File: src/rtl/tx_scrambler.sv
// tx_scrambler
//   Self-synchronous 64b/66b transmit scrambler, polynomial 1 + x^39 + x^58.
//   The 64-bit payload is scrambled LSB first, all 64 steps in one cycle.
//   The 2-bit sync header passes through untouched. A single output register
//   stage with combinational ready gives back-to-back throughput. A saturating
//   counter tracks accepted blocks carrying an illegal header (2'b00 / 2'b11).
//
// Ports
//   tx_clk          clock, rising edge
//   tx_rst          asynchronous reset, active low
//   data_in         unscrambled block {header[1:0], payload[63:0]}
//   data_valid_in   data_in valid
//   data_ready_out  block can accept data_in this cycle
//   data_out        scrambled block (registered)
//   data_valid_out  data_out valid
//   data_ready_in   downstream accepts data_out this cycle
//   bypass          pass the payload unscrambled, sampled per accepted block
//   cnt_clear       synchronous clear of bad_hdr_cnt (wins over increment)
//   bad_hdr_cnt     saturating count of illegal headers

module tx_scrambler #(
    parameter int          DATA_WIDTH = 66,
    parameter logic [57:0] SEED       = 58'h3FF_FFFF_FFFF_FFFF,
    parameter int          CNT_WIDTH  = 16
) (
    input  logic                  tx_clk,
    input  logic                  tx_rst,
    input  logic [DATA_WIDTH-1:0] data_in,
    input  logic                  data_valid_in,
    output logic                  data_ready_out,
    output logic [DATA_WIDTH-1:0] data_out,
    output logic                  data_valid_out,
    input  logic                  data_ready_in,
    input  logic                  bypass,
    input  logic                  cnt_clear,
    output logic [CNT_WIDTH-1:0]  bad_hdr_cnt
);

    logic [57:0]           lfsr_q, lfsr_d;
    logic [DATA_WIDTH-1:0] dout_q, dout_d;
    logic                  dv_q, dv_d;
    logic [CNT_WIDTH-1:0]  cnt_q, cnt_d;

    logic [57:0]           lfsr_next;
    logic [63:0]           pay_scr;
    logic [1:0]            hdr;
    logic                  accept;
    logic                  consume;
    logic                  hdr_bad;

    assign hdr            = data_in[DATA_WIDTH-1:DATA_WIDTH-2];
    assign data_ready_out = !dv_q || data_ready_in;
    assign accept         = data_valid_in && data_ready_out;
    assign consume        = dv_q && data_ready_in;
    assign hdr_bad        = (hdr == 2'b00) || (hdr == 2'b11);

    // Unrolled bit-serial scrambler: each scrambled bit is fed back into
    // the state before the next payload bit is processed.
    always_comb begin
        logic s_bit;
        lfsr_next = lfsr_q;
        pay_scr   = '0;
        s_bit     = 1'b0;
        for (int i = 0; i < 64; i++) begin
            s_bit      = data_in[i] ^ lfsr_next[38] ^ lfsr_next[57];
            pay_scr[i] = s_bit;
            lfsr_next  = {lfsr_next[56:0], s_bit};
        end
    end

    always_comb begin
        dout_d = dout_q;
        dv_d   = dv_q;
        lfsr_d = lfsr_q;
        if (accept) begin
            dout_d[DATA_WIDTH-1:DATA_WIDTH-2] = hdr;
            dout_d[63:0] = bypass ? data_in[63:0] : pay_scr;
            dv_d         = 1'b1;
            // A bypassed block leaves the scrambler state untouched so the
            // descrambler stays aligned with the scrambled stream.
            if (!bypass) begin
                lfsr_d = lfsr_next;
            end
        end else if (consume) begin
            dv_d = 1'b0;
        end
    end

    always_comb begin
        cnt_d = cnt_q;
        if (cnt_clear) begin
            cnt_d = '0;
        end else if (accept && hdr_bad && (cnt_q != {CNT_WIDTH{1'b1}})) begin
            cnt_d = cnt_q + 1'b1;
        end
    end

    always_ff @(posedge tx_clk or negedge tx_rst) begin
        if (!tx_rst) begin
            lfsr_q <= SEED;
            dout_q <= '0;
            dv_q   <= 1'b0;
            cnt_q  <= '0;
        end else begin
            lfsr_q <= lfsr_d;
            dout_q <= dout_d;
            dv_q   <= dv_d;
            cnt_q  <= cnt_d;
        end
    end

    assign data_out       = dout_q;
    assign data_valid_out = dv_q;
    assign bad_hdr_cnt    = cnt_q;

endmodule

File: config.mk
export PLATFORM = ihp-sg13g2
export DESIGN_NAME = tx_scrambler
export DESIGN_NICKNAME = d
export VERILOG_FILES = /design/src/rtl/tx_scrambler.sv
export SDC_FILE = /design/constraint.sdc
export NUM_CORES = 1
export LEC_CHECK = 0
export CORE_MARGIN = 24
export CORE_UTILIZATION = 45
export DETAILED_ROUTE_END_ITERATION = 12
export DONT_BUFFER_PORTS = 1
export PLACE_DENSITY_LB_ADDON = 0.08
export SYNTH_ARGS = -nofsm -noshare
export SYNTH_HDL_FRONTEND = slang
export SYNTH_SLANG_ARGS = --single-unit
File: constraint.sdc
create_clock -name tx_clk -period 1.3 [get_ports tx_clk]
set_clock_uncertainty 0.05 [all_clocks]
set_input_delay 0.065 -clock tx_clk [delete_from_list [all_inputs] [get_ports tx_clk]]
set_output_delay 0.065 -clock tx_clk [all_outputs]
set_load 0.02 [all_outputs]
==> results of run 1 <==
[cell type report]
type                            count  area, µm²  share of cell area
Sequential cell                   141       6930               0.395
Inverter                            6       32.7             0.00186
Clock inverter                     13       70.8             0.00404
Clock buffer                       49       1500              0.0858
Multi-Input combinational cell    594       6340               0.362
Timing Repair Buffer              228       2650               0.151
[power breakdown]
| group | switching [mW] | internal, mW |
|---|---|---|
| clock network | 1.61 | 3.67 |
| registers | 1.55 | 8.29 |
| logic | 3.45 | 3.26 |
[metal layers]
layer | vias up | part of all wire
Metal1 | 3219 | -
Metal4 | 2 | 0.025
Metal2 | 2953 | 0.53
Metal3 | 141 | 0.45
Metal5 | - | 0.00012
[kinds of logic (layout without fill, tap and decap cells)]
kind of cell | Yosys count | count (layout)
AOI/OAI and AO/OA | 124 | 124
xor gates and xnor gates | 196 | 196
buffers and inverters | 51 | 296
DFF | 141 | 141
muxes | 2 | 2
and+or+nand+nor | 272 | 272
[Yosys cell counts, drive strengths merged (3+ instances only)]
cell type	count	area (µm²)
nor2b	3	30.8
buf	45	390
xor2	25	363
nand3	4	36.3
dfrbpq	141	6910
nand4	43	468
a21oi	8	72.6
o21ai	113	1030
nor4	4	54.4
nand2b	7	63.5
inv	6	32.7
nand2	127	922
xnor2	171	2480
or2	3	27.2
nor2	56	406
or3	13	165
nor3	8	87.1
[final timing paths]
path | start | endpoint | slack [ns] | depth (start not counted)
setup / recovery | lfsr_q[47] | lfsr_q[14] | 0.001 | 7
hold / removal | tx_rst | data_out[58] | -0.23 | 0
setup reg to reg | lfsr_q[47] | lfsr_q[14] | 0.001 | 7
hold reg to reg | lfsr_q[42] | lfsr_q[42] | 0.24 | 2
max in group asynchronous | tx_rst | data_out[27] | 1.35 | 0
min in group tx_clk | data_in[0] | lfsr_q[5] | -0.01 | 4
[sequential cells by signal (all words and copies together), names as in the netlist]
register        count
data_valid_out      1
lfsr_q             58
data_out           66
bad_hdr_cnt        16
[stage by stage]
stage,setup WS [ns],setup TNS [ns]
2_1_floorplan,0.0829,0
5_1_grt,-0.0289,-0.0625
3_5_place_dp,-0.0801,-0.141
6_report,0.00127,0
4_1_cts,0.00108,0
3_3_place_gp,-0.0746,-0.191
[repair_timing]
| item | in CTS | in global routing |
|---|---|---|
| setup endpoints to repair | 5 | 33 |
| hold endpoints to repair | 247 | 69 |
| setup buffers | 7 | 28 |
| resized for setup | 0 | 17 |
| hold buffers | 100 | 1 |
| pin swaps | 6 | 31 |
==> results.py, run 1 <==
metrics = {
    "critical_path": {
        "path_cells": "xnor2_1, xnor2_1, buf_2, xor2_1, buf_4, xnor2_1, o21ai_1",
        "critPathRequiredTime_ns": 1.50,
        "max_stage_delay_ns": 0.20,
        "start_kind": "register",
        "critPathArrivalTime_ns": 1.50,
        "crit_type": "register to register",
        "path_common_cell": "xnor2_1",
        "cp_max_fo": 3,
        "crit_buf_inv": 2,
        "end_kind": "register",
        "cpLargestDelayFamily": "XOR/XNOR gates",
        "slowest_stage": "xnor2_1",
    },
    "route": {
        "metal3_length_um": 15300,
        "wl_metal2_um": 18100,
        "wl_metal4_um": 865,
        "drt_iter0_drc": 355,
        "drt_wl_total_um": 34300,
        "avgViaCountPerCell": 6.13,
        "firstDrtPassIters": 4,
        "vias": 6315,
        "drc": 0,
        "ant_nets": 0,
        "wl_per_cell_um": 33.3,
    },
    "yosys": {
        "synth_seq_cells": 141,
        "avgSynthCellArea_um2": 17.4,
        "ys_warn_count": 1,
        "syn_area_um2": 13700,
        "synth.distinct_cells": 29,
        "synth_compound_area_frac": 0.0833,
        "ys.flop_type": "dfrbpq_1",
        "syn_nets": 858,
        "synthCells": 786,
        "yosys-mux-area-fraction": 0.00266,
        "ys_seq_area_frac": 0.506,
        "synth_comb_area_leader": "XOR/XNOR gates",
        "synth-xor-area-share": 0.208,
        "synthSimpleGateAreaFrac": 0.169,
    },
    "sta": {
        "hold_ws_ns": -0.227,
        "report.final.hold_viol_count": 144,
        "drv_slew": 0,
        "tightest_slew_ns": 0.254,
        "fanout_violations": 1,
        "rsz0062_at_grt": "yes",
        "period_share": 0.999,
        "fmax_mhz": 770,
        "setup_viol": 0,
        "relSlewSlack": 0.899,
        "min_period_ns": 1.30,
    },
    "global_route": {
        "first_global_vias": 6347,
        "grt_overflow": 0,
        "antenna_found_initial": 0,
        "top_usage_layer": "Metal2",
        "metal4_usage": 0,
        "grt_pass1_wl_um": 49100,
        "grt_max_degree": 142,
        "grt_usage": 0.0908,
        "grt_use_metal3": 0.145,
        "use_metal2": 0.227,
    },
    "clock_tree": {
        "clk_pin_slew_ns": 0.03,
        "clock-sinks": 141,
        "worstSkewPairLatency_ns": 0.37,
        "root_buffer": "buf_8",
        "cts_tree": "done",
        "clock_path_buffers": 3,
        "h-tree-depth": 5,
        "cts_buffers": 49,
    },
    "finish": {
        "area_delta_synth_final_pct": 28.3,
        "finalNetCount": 1092,
        "final_common_cell": "xnor2_1",
        "layout_common_cells": "171 x xnor2_1, 129 x dfrbpq_1, 126 x nand2_1, 113 x o21ai_1, 106 x buf_1",
        "fin_util": 0.593,
        "n_antenna_cell": 0,
        "fin_cells": 1031,
        "design_area_um2": 17500,
        "nFillCells": 1545,
        "drive_gt1_frac": 0.0883,
    },
    "placed_design": {
        "gp_congestion": 0.519,
        "place_area_um2": 13900,
        "dp.cells": 823,
        "place_hpwl_um": 25200,
        "io_buffers": 0,
    },
    "status": {
        "violations": "negative hold slack, max-fanout violations",
        "outcome": "finished with violations",
    },
    "floorplanning": {
        "chipWidth_um": 222,
        "rows": 45,
        "die_area_um2": 49400,
        "die_h_um": 222,
        "core_um2": 29600,
        "tap_cells": 0,
        "pin_count": 156,
        "initial_core_util": 0.462,
    },
    "pwr": {
        "powerDensity_nw_per_um2": 1250,
        "leakage_nw": 883,
        "vdd_drop_max_mv": 49.2,
        "total_power_mw": 21.8,
    },
    "min_path": {
        "hold_path.class": "input port to asynchronous set/reset pin",
    },
    "job": {
        "maxCapViolCount": 0,
    },
}
Power figures use the tool's default switching activity.
==> inputs of run 2 (changes only) <==
==> constraint.sdc (replaced) <==
create_clock -name tx_clk -period 1.5 [get_ports tx_clk]
set_clock_uncertainty 0.05 [all_clocks]
set_input_delay 0.075 -clock tx_clk [delete_from_list [all_inputs] [get_ports tx_clk]]
set_output_delay 0.075 -clock tx_clk [all_outputs]
set_load 0.02 [all_outputs]
==> run 2 against run 1 <==
Compared with the run above: the run still ends with negative hold slack, max-fanout violations unresolved; maximum frequency is 9.7% lower; critical path type unchanged; power is 15% lower; worst hold slack better by 0.019 ns; via count is 2.6% lower; sequential power is 13% lower; wire length is 1.3% lower; clock power is 13% lower.
==> results.py, run 2 (synthesis results as in run 1) <==
metrics = {
    "sta": {
        "tightest_slew_ns": 0.285,
        "fin_ws_ns": 0.0614,
        "relSlewSlack": 0.886,
        "hold_ws_ns": -0.208,
        "fmax_mhz": 695,
        "setup_tns_ns": 0,
        "drv_slew": 0,
        "min_period_ns": 1.44,
        "report.final.hold_viol_count": 136,
        "period_share": 0.959,
        "fanout_violations": 1,
        "setup_viol": 0,
    },
    "global_route": {
        "grt_overflow": 0,
        "grt_max_degree": 142,
        "antenna_found_initial": 0,
        "grt_pass1_wl_um": 48500,
        "grt_usage": 0.0898,
        "first_global_vias": 6205,
    },
    "status": {
        "outcome": "finished with violations",
        "violations": "negative hold slack, max-fanout violations",
    },
    "critical_path": {
        "end_kind": "register",
        "crit_type": "register to register",
        "r2r_cells": 6,
        "timing.rr.start": "lfsr_q[31]",
        "crit_buf_inv": 1,
        "critPathRequiredTime_ns": 1.70,
        "slowest_stage": "dlygate4sd3_1",
        "cpLargestDelayFamily": "XOR/XNOR gates",
        "critPathArrivalTime_ns": 1.64,
        "max_stage_delay_ns": 0.41,
        "start_kind": "register",
        "r2r-end": "data_out[46]",
        "crit_cells": 6,
        "cp_max_fo": 3,
        "ff2ff_setup_slack_ns": 0.06,
        "cp-endpoint": "data_out[46]",
        "path_cells": "xnor2_1, xnor2_1, xor2_1, nand4_1, dlygate4sd3_1, nand4_1",
        "crit_path_start": "lfsr_q[31]",
    },
    "floorplanning": {
        "initial_core_util": 0.462,
        "tap_cells": 0,
        "die_h_um": 222,
        "pin_count": 156,
        "chipWidth_um": 222,
        "die_area_um2": 49400,
        "core_um2": 29600,
        "rows": 45,
    },
    "finish": {
        "finalNetCount": 1057,
        "regArea_um2": 6910,
        "multi_input_area_um2": 6330,
        "final_common_cell": "xnor2_1",
        "nFillCells": 1566,
        "n_antenna_cell": 0,
        "drive_gt1_frac": 0.0663,
        "largest_register_ffs": 66,
        "area_delta_synth_final_pct": 25.3,
        "fin_cells": 996,
        "layout_common_cells": "171 x xnor2_1, 138 x dfrbpq_1, 127 x nand2_1, 113 x o21ai_1, 93 x dlygate4sd3_1",
    },
    "placed_design": {
        "place_hpwl_um": 24600,
        "dp.cells": 807,
        "io_buffers": 0,
        "gp_congestion": 0.514,
        "pre_cts_ws_ns": 0.125,
    },
    "route": {
        "firstDrtPassIters": 4,
        "drc": 0,
        "wl_per_cell_um": 34.0,
        "drt_wl_total_um": 33800,
        "drt_iter0_drc": 236,
        "vias": 6152,
        "ant_nets": 0,
        "avgViaCountPerCell": 6.18,
    },
    "clock_tree": {
        "cts_tree": "done",
        "h-tree-depth": 5,
        "clock_path_buffers": 3,
        "cts_buffers": 49,
        "worstSkewPairLatency_ns": 0.37,
        "root_buffer": "buf_8",
        "clk_pin_slew_ns": 0.03,
        "clock-sinks": 141,
    },
    "pwr": {
        "leakage_nw": 900,
        "vdd_drop_max_mv": 40.0,
        "powerDensity_nw_per_um2": 1090,
    },
    "job": {
        "maxCapViolCount": 0,
    },
    "min_path": {
        "hold_path.class": "input port to asynchronous set/reset pin",
    },
}
## run 2: worst reg2reg max path: cells and delay by family, from the launching register on
family	cells	stage delay, ns
XOR/XNOR	3	0.49
flip-flops	1	0.21
AND/OR/NAND/NOR	2	0.18
buffers and inverters	1	0.41
## run 2: timing repair
| item | CTS | global route |
|---|---|---|
| setup buffers | 0 | 20 |
| resized for setup | 0 | 6 |
| hold buffers | 93 | 2 |
| endpoints found under the setup margin | 0 | 11 |
| endpoints found under the hold margin | 275 | 6 |
## run 2: final cells by class
class                           instances  area share
Sequential cell                       141       0.404
Multi-Input combinational cell        594       0.370
Timing Repair Buffer                  193       0.132
Clock buffer                           49      0.0878
Clock inverter                         13     0.00413
Inverter                                6     0.00191
## run 2: power by group
group	switching, mW	internal, mW
Sequential	1.35	7.17
Combinational	2.88	2.63
Clock	1.41	3.19
## run 2: layer usage
metal | track usage | wire (µm)
Metal3 | 0.145 | 15200
Metal2 | 0.221 | 18000
Metal4 | 0.000809 | 680
Metal5 | 0 | 4
## run 2: worst min path at each step
stage | cells after the start | startpoint | slack, ns | to
2_1_floorplan | 0 | tx_rst | 0.12 | bad_hdr_cnt[0]
3_5_place_dp | 1 | cnt_clear | 0.09 | bad_hdr_cnt[15]
5_1_grt | 0 | tx_rst | -0.08 | data_out[44]
3_3_place_gp | 1 | cnt_clear | 0.09 | bad_hdr_cnt[7]
4_1_cts | 0 | tx_rst | -0.13 | data_out[55]
6_report | 0 | tx_rst | -0.21 | data_out[44]
## run 2: through the flow
stage / hold WS, ns / utilization / power (mW) / instance area, µm²
after global routing: -0.0751 / 0.579 / 19.6 / 17100
after CTS: -0.132 / 0.570 / 18.4 / 16800
after floorplan: 0.122 / - / 11.6 / 13700
after detailed placement: 0.0892 / 0.465 / 13.2 / 13800
final: -0.208 / 0.579 / 18.6 / 17100
after global placement: 0.0891 / 0.465 / 13.2 / 13800
==> inputs of run 3 (changes only) <==
--- a/config.mk
+++ b/config.mk
@@ -6,7 +6,7 @@
 export NUM_CORES = 1
 export LEC_CHECK = 0
 export CORE_MARGIN = 24
-export CORE_UTILIZATION = 45
+export CORE_UTILIZATION = 50
 export DETAILED_ROUTE_END_ITERATION = 12
 export DONT_BUFFER_PORTS = 1
 export PLACE_DENSITY_LB_ADDON = 0.08
==> run 3 against run 2 <==
Compared with the run above: the run still ends with negative hold slack, max-fanout violations unresolved; power decreased by 1.8%; clock power about the same; final cell count decreased by 2.3%; combinational power decreased by 6.2%; worst hold slack got worse by 0.019 ns; design area decreased by 0.88%; flip-flop and latch count unchanged; core utilization increased by 5.3 points; first-iteration DRC count increased by 12%; die area decreased by 7.9%; global-route usage increased by 0.66 points; critical path type unchanged; critical endpoint is now data_out[39]; largest cell class unchanged; largest power group unchanged.
==> results.py, run 3 (synthesis results as in run 1) <==
metrics = {
    "sta": {
        "fanout_violations": 1,
        "relSlewSlack": 0.888,
        "report.final.hold_viol_count": 141,
        "fin_ws_ns": 0.0819,
        "fmax_mhz": 705,
        "setup_viol": 0,
        "hold_ws_ns": -0.227,
        "min_period_ns": 1.42,
        "setup_tns_ns": 0,
        "drv_slew": 0,
        "rsz0062_at_grt": "no",
        "tightest_slew_ns": 0.280,
        "period_share": 0.945,
    },
    "clock_tree": {
        "root_buffer": "buf_8",
        "cts_tree": "done",
        "h-tree-depth": 5,
        "worstSkewPairLatency_ns": 0.37,
        "cts_buffers": 49,
        "clock_path_buffers": 3,
        "clock-sinks": 141,
        "clk_pin_slew_ns": 0.03,
        "postCtsHoldBufs": 87,
    },
    "pwr": {
        "leakage_nw": 749,
        "vdd_drop_max_mv": 35.5,
        "total_power_mw": 18.3,
        "powerDensity_nw_per_um2": 1080,
    },
    "finish": {
        "area_delta_synth_final_pct": 24.2,
        "final_common_cell": "xnor2_1",
        "largest_register_ffs": 66,
        "design_area_um2": 17000,
        "finalNetCount": 1034,
        "fin_cells": 973,
        "layout_common_cells": "171 x xnor2_1, 141 x dfrbpq_1, 127 x nand2_1, 113 x o21ai_1, 87 x dlygate4sd3_1",
        "n_antenna_cell": 0,
        "fin_util": 0.632,
        "drive_gt1_frac": 0.0689,
    },
    "floorplanning": {
        "initial_core_util": 0.509,
        "die_area_um2": 45500,
        "tap_cells": 0,
        "rows": 43,
        "pin_count": 156,
        "chipWidth_um": 213,
        "die_h_um": 213,
        "core_um2": 26800,
    },
    "critical_path": {
        "crit_buf_inv": 2,
        "crit_type": "register to register",
        "critPathArrivalTime_ns": 1.61,
        "end_kind": "register",
        "slowest_stage": "dlygate4sd3_1",
        "cpLargestDelayFamily": "buffers and inverters",
        "max_stage_delay_ns": 0.39,
        "path_common_cell": "xnor2_1",
        "critPathRequiredTime_ns": 1.69,
        "path_cells": "xor2_1, xnor2_1, buf_2, nor2_1, xnor2_1, dlygate4sd3_1, o21ai_1",
        "cp_max_fo": 4,
        "start_kind": "register",
    },
    "global_route": {
        "grt_usage": 0.0964,
        "first_global_vias": 6326,
        "grt_use_metal3": 0.155,
        "grt_pass1_wl_um": 48200,
        "use_metal2": 0.239,
        "antenna_found_initial": 0,
        "grt_overflow": 0,
        "top_usage_layer": "Metal2",
        "metal4_usage": 0.000880,
        "grt_max_degree": 142,
    },
    "status": {
        "violations": "negative hold slack, max-fanout violations",
        "outcome": "finished with violations",
    },
    "route": {
        "drc": 0,
        "vias": 6180,
        "firstDrtPassIters": 4,
        "drt_iter0_drc": 264,
        "ant_nets": 0,
        "wl_per_cell_um": 34.0,
        "avgViaCountPerCell": 6.35,
        "drt_wl_total_um": 33100,
    },
    "placed_design": {
        "io_buffers": 0,
        "place_area_um2": 13800,
        "dp.cells": 806,
        "pre_cts_ws_ns": 0.00599,
        "gp_congestion": 0.542,
        "place_hpwl_um": 24200,
    },
    "min_path": {
        "hold_path.class": "input port to asynchronous set/reset pin",
    },
    "job": {
        "maxCapViolCount": 0,
    },
}
-- run 3: changes by cell type in the layout (fill, tap and decap cells not counted), moves of 2 or more --
| cell | change |
|---|---|
| dlygate4sd3_1 | -6 |
| dfrbpq_1 | +3 |
| buf_1 | -20 |
| buf_2 | -2 |
| buf_8 | +5 |
| dfrbpq_2 | -3 |
-- run 3: timing repair --
| action | CTS | global route |
|---|---|---|
| endpoints found under the hold margin | 282 | 114 |
| pin swaps | 0 | 2 |
| endpoints found under the setup margin | 1 | 7 |
| cloned | 0 | 0 |
| gates resized for setup | 1 | 2 |
| setup buffers | 0 | 3 |
-- run 3: worst paths after layout --
kind | startpoint | to | slack, ns | cells after the start
max | lfsr_q[38] | data_out[39] | 0.08 | 7
min | tx_rst | data_out[53] | -0.23 | 0
max reg2reg | lfsr_q[38] | data_out[39] | 0.08 | 7
min reg2reg | lfsr_q[42] | lfsr_q[42] | 0.24 | 2
max in group asynchronous | tx_rst | lfsr_q[26] | 1.48 | 0
min in group tx_clk | data_in[0] | lfsr_q[5] | 0.01 | 4
-- run 3: where the power goes --
part | switching, mW | internal [mW]
registers | 1.38 | 7.16
clock network | 1.40 | 3.18
logic | 2.80 | 2.38
-- run 3: layout make-up --
type / instances / area, µm²
Fill cell: 1314 / 9870
Sequential cell: 141 / 6910
Multi-Input combinational cell: 594 / 6330
Timing Repair Buffer: 170 / 2120
Clock buffer: 49 / 1500
Clock inverter: 13 / 70.8
Inverter: 6 / 32.7
-- run 3: worst reg2reg max path, delay by kind of cell, from the launching register on --
kind	cells	stage delay [ns]
simple gates	1	0.05
buf+inv	2	0.51
flops	1	0.23
compound gates	1	0.08
xor+xnor	3	0.39
-- run 3: per-layer routing --
layer / vias up / wire length, µm
Metal5: - / 0
Metal4: 0 / 1070
Metal3: 108 / 15100
Metal2: 2970 / 17000
Metal1: 3102 / -
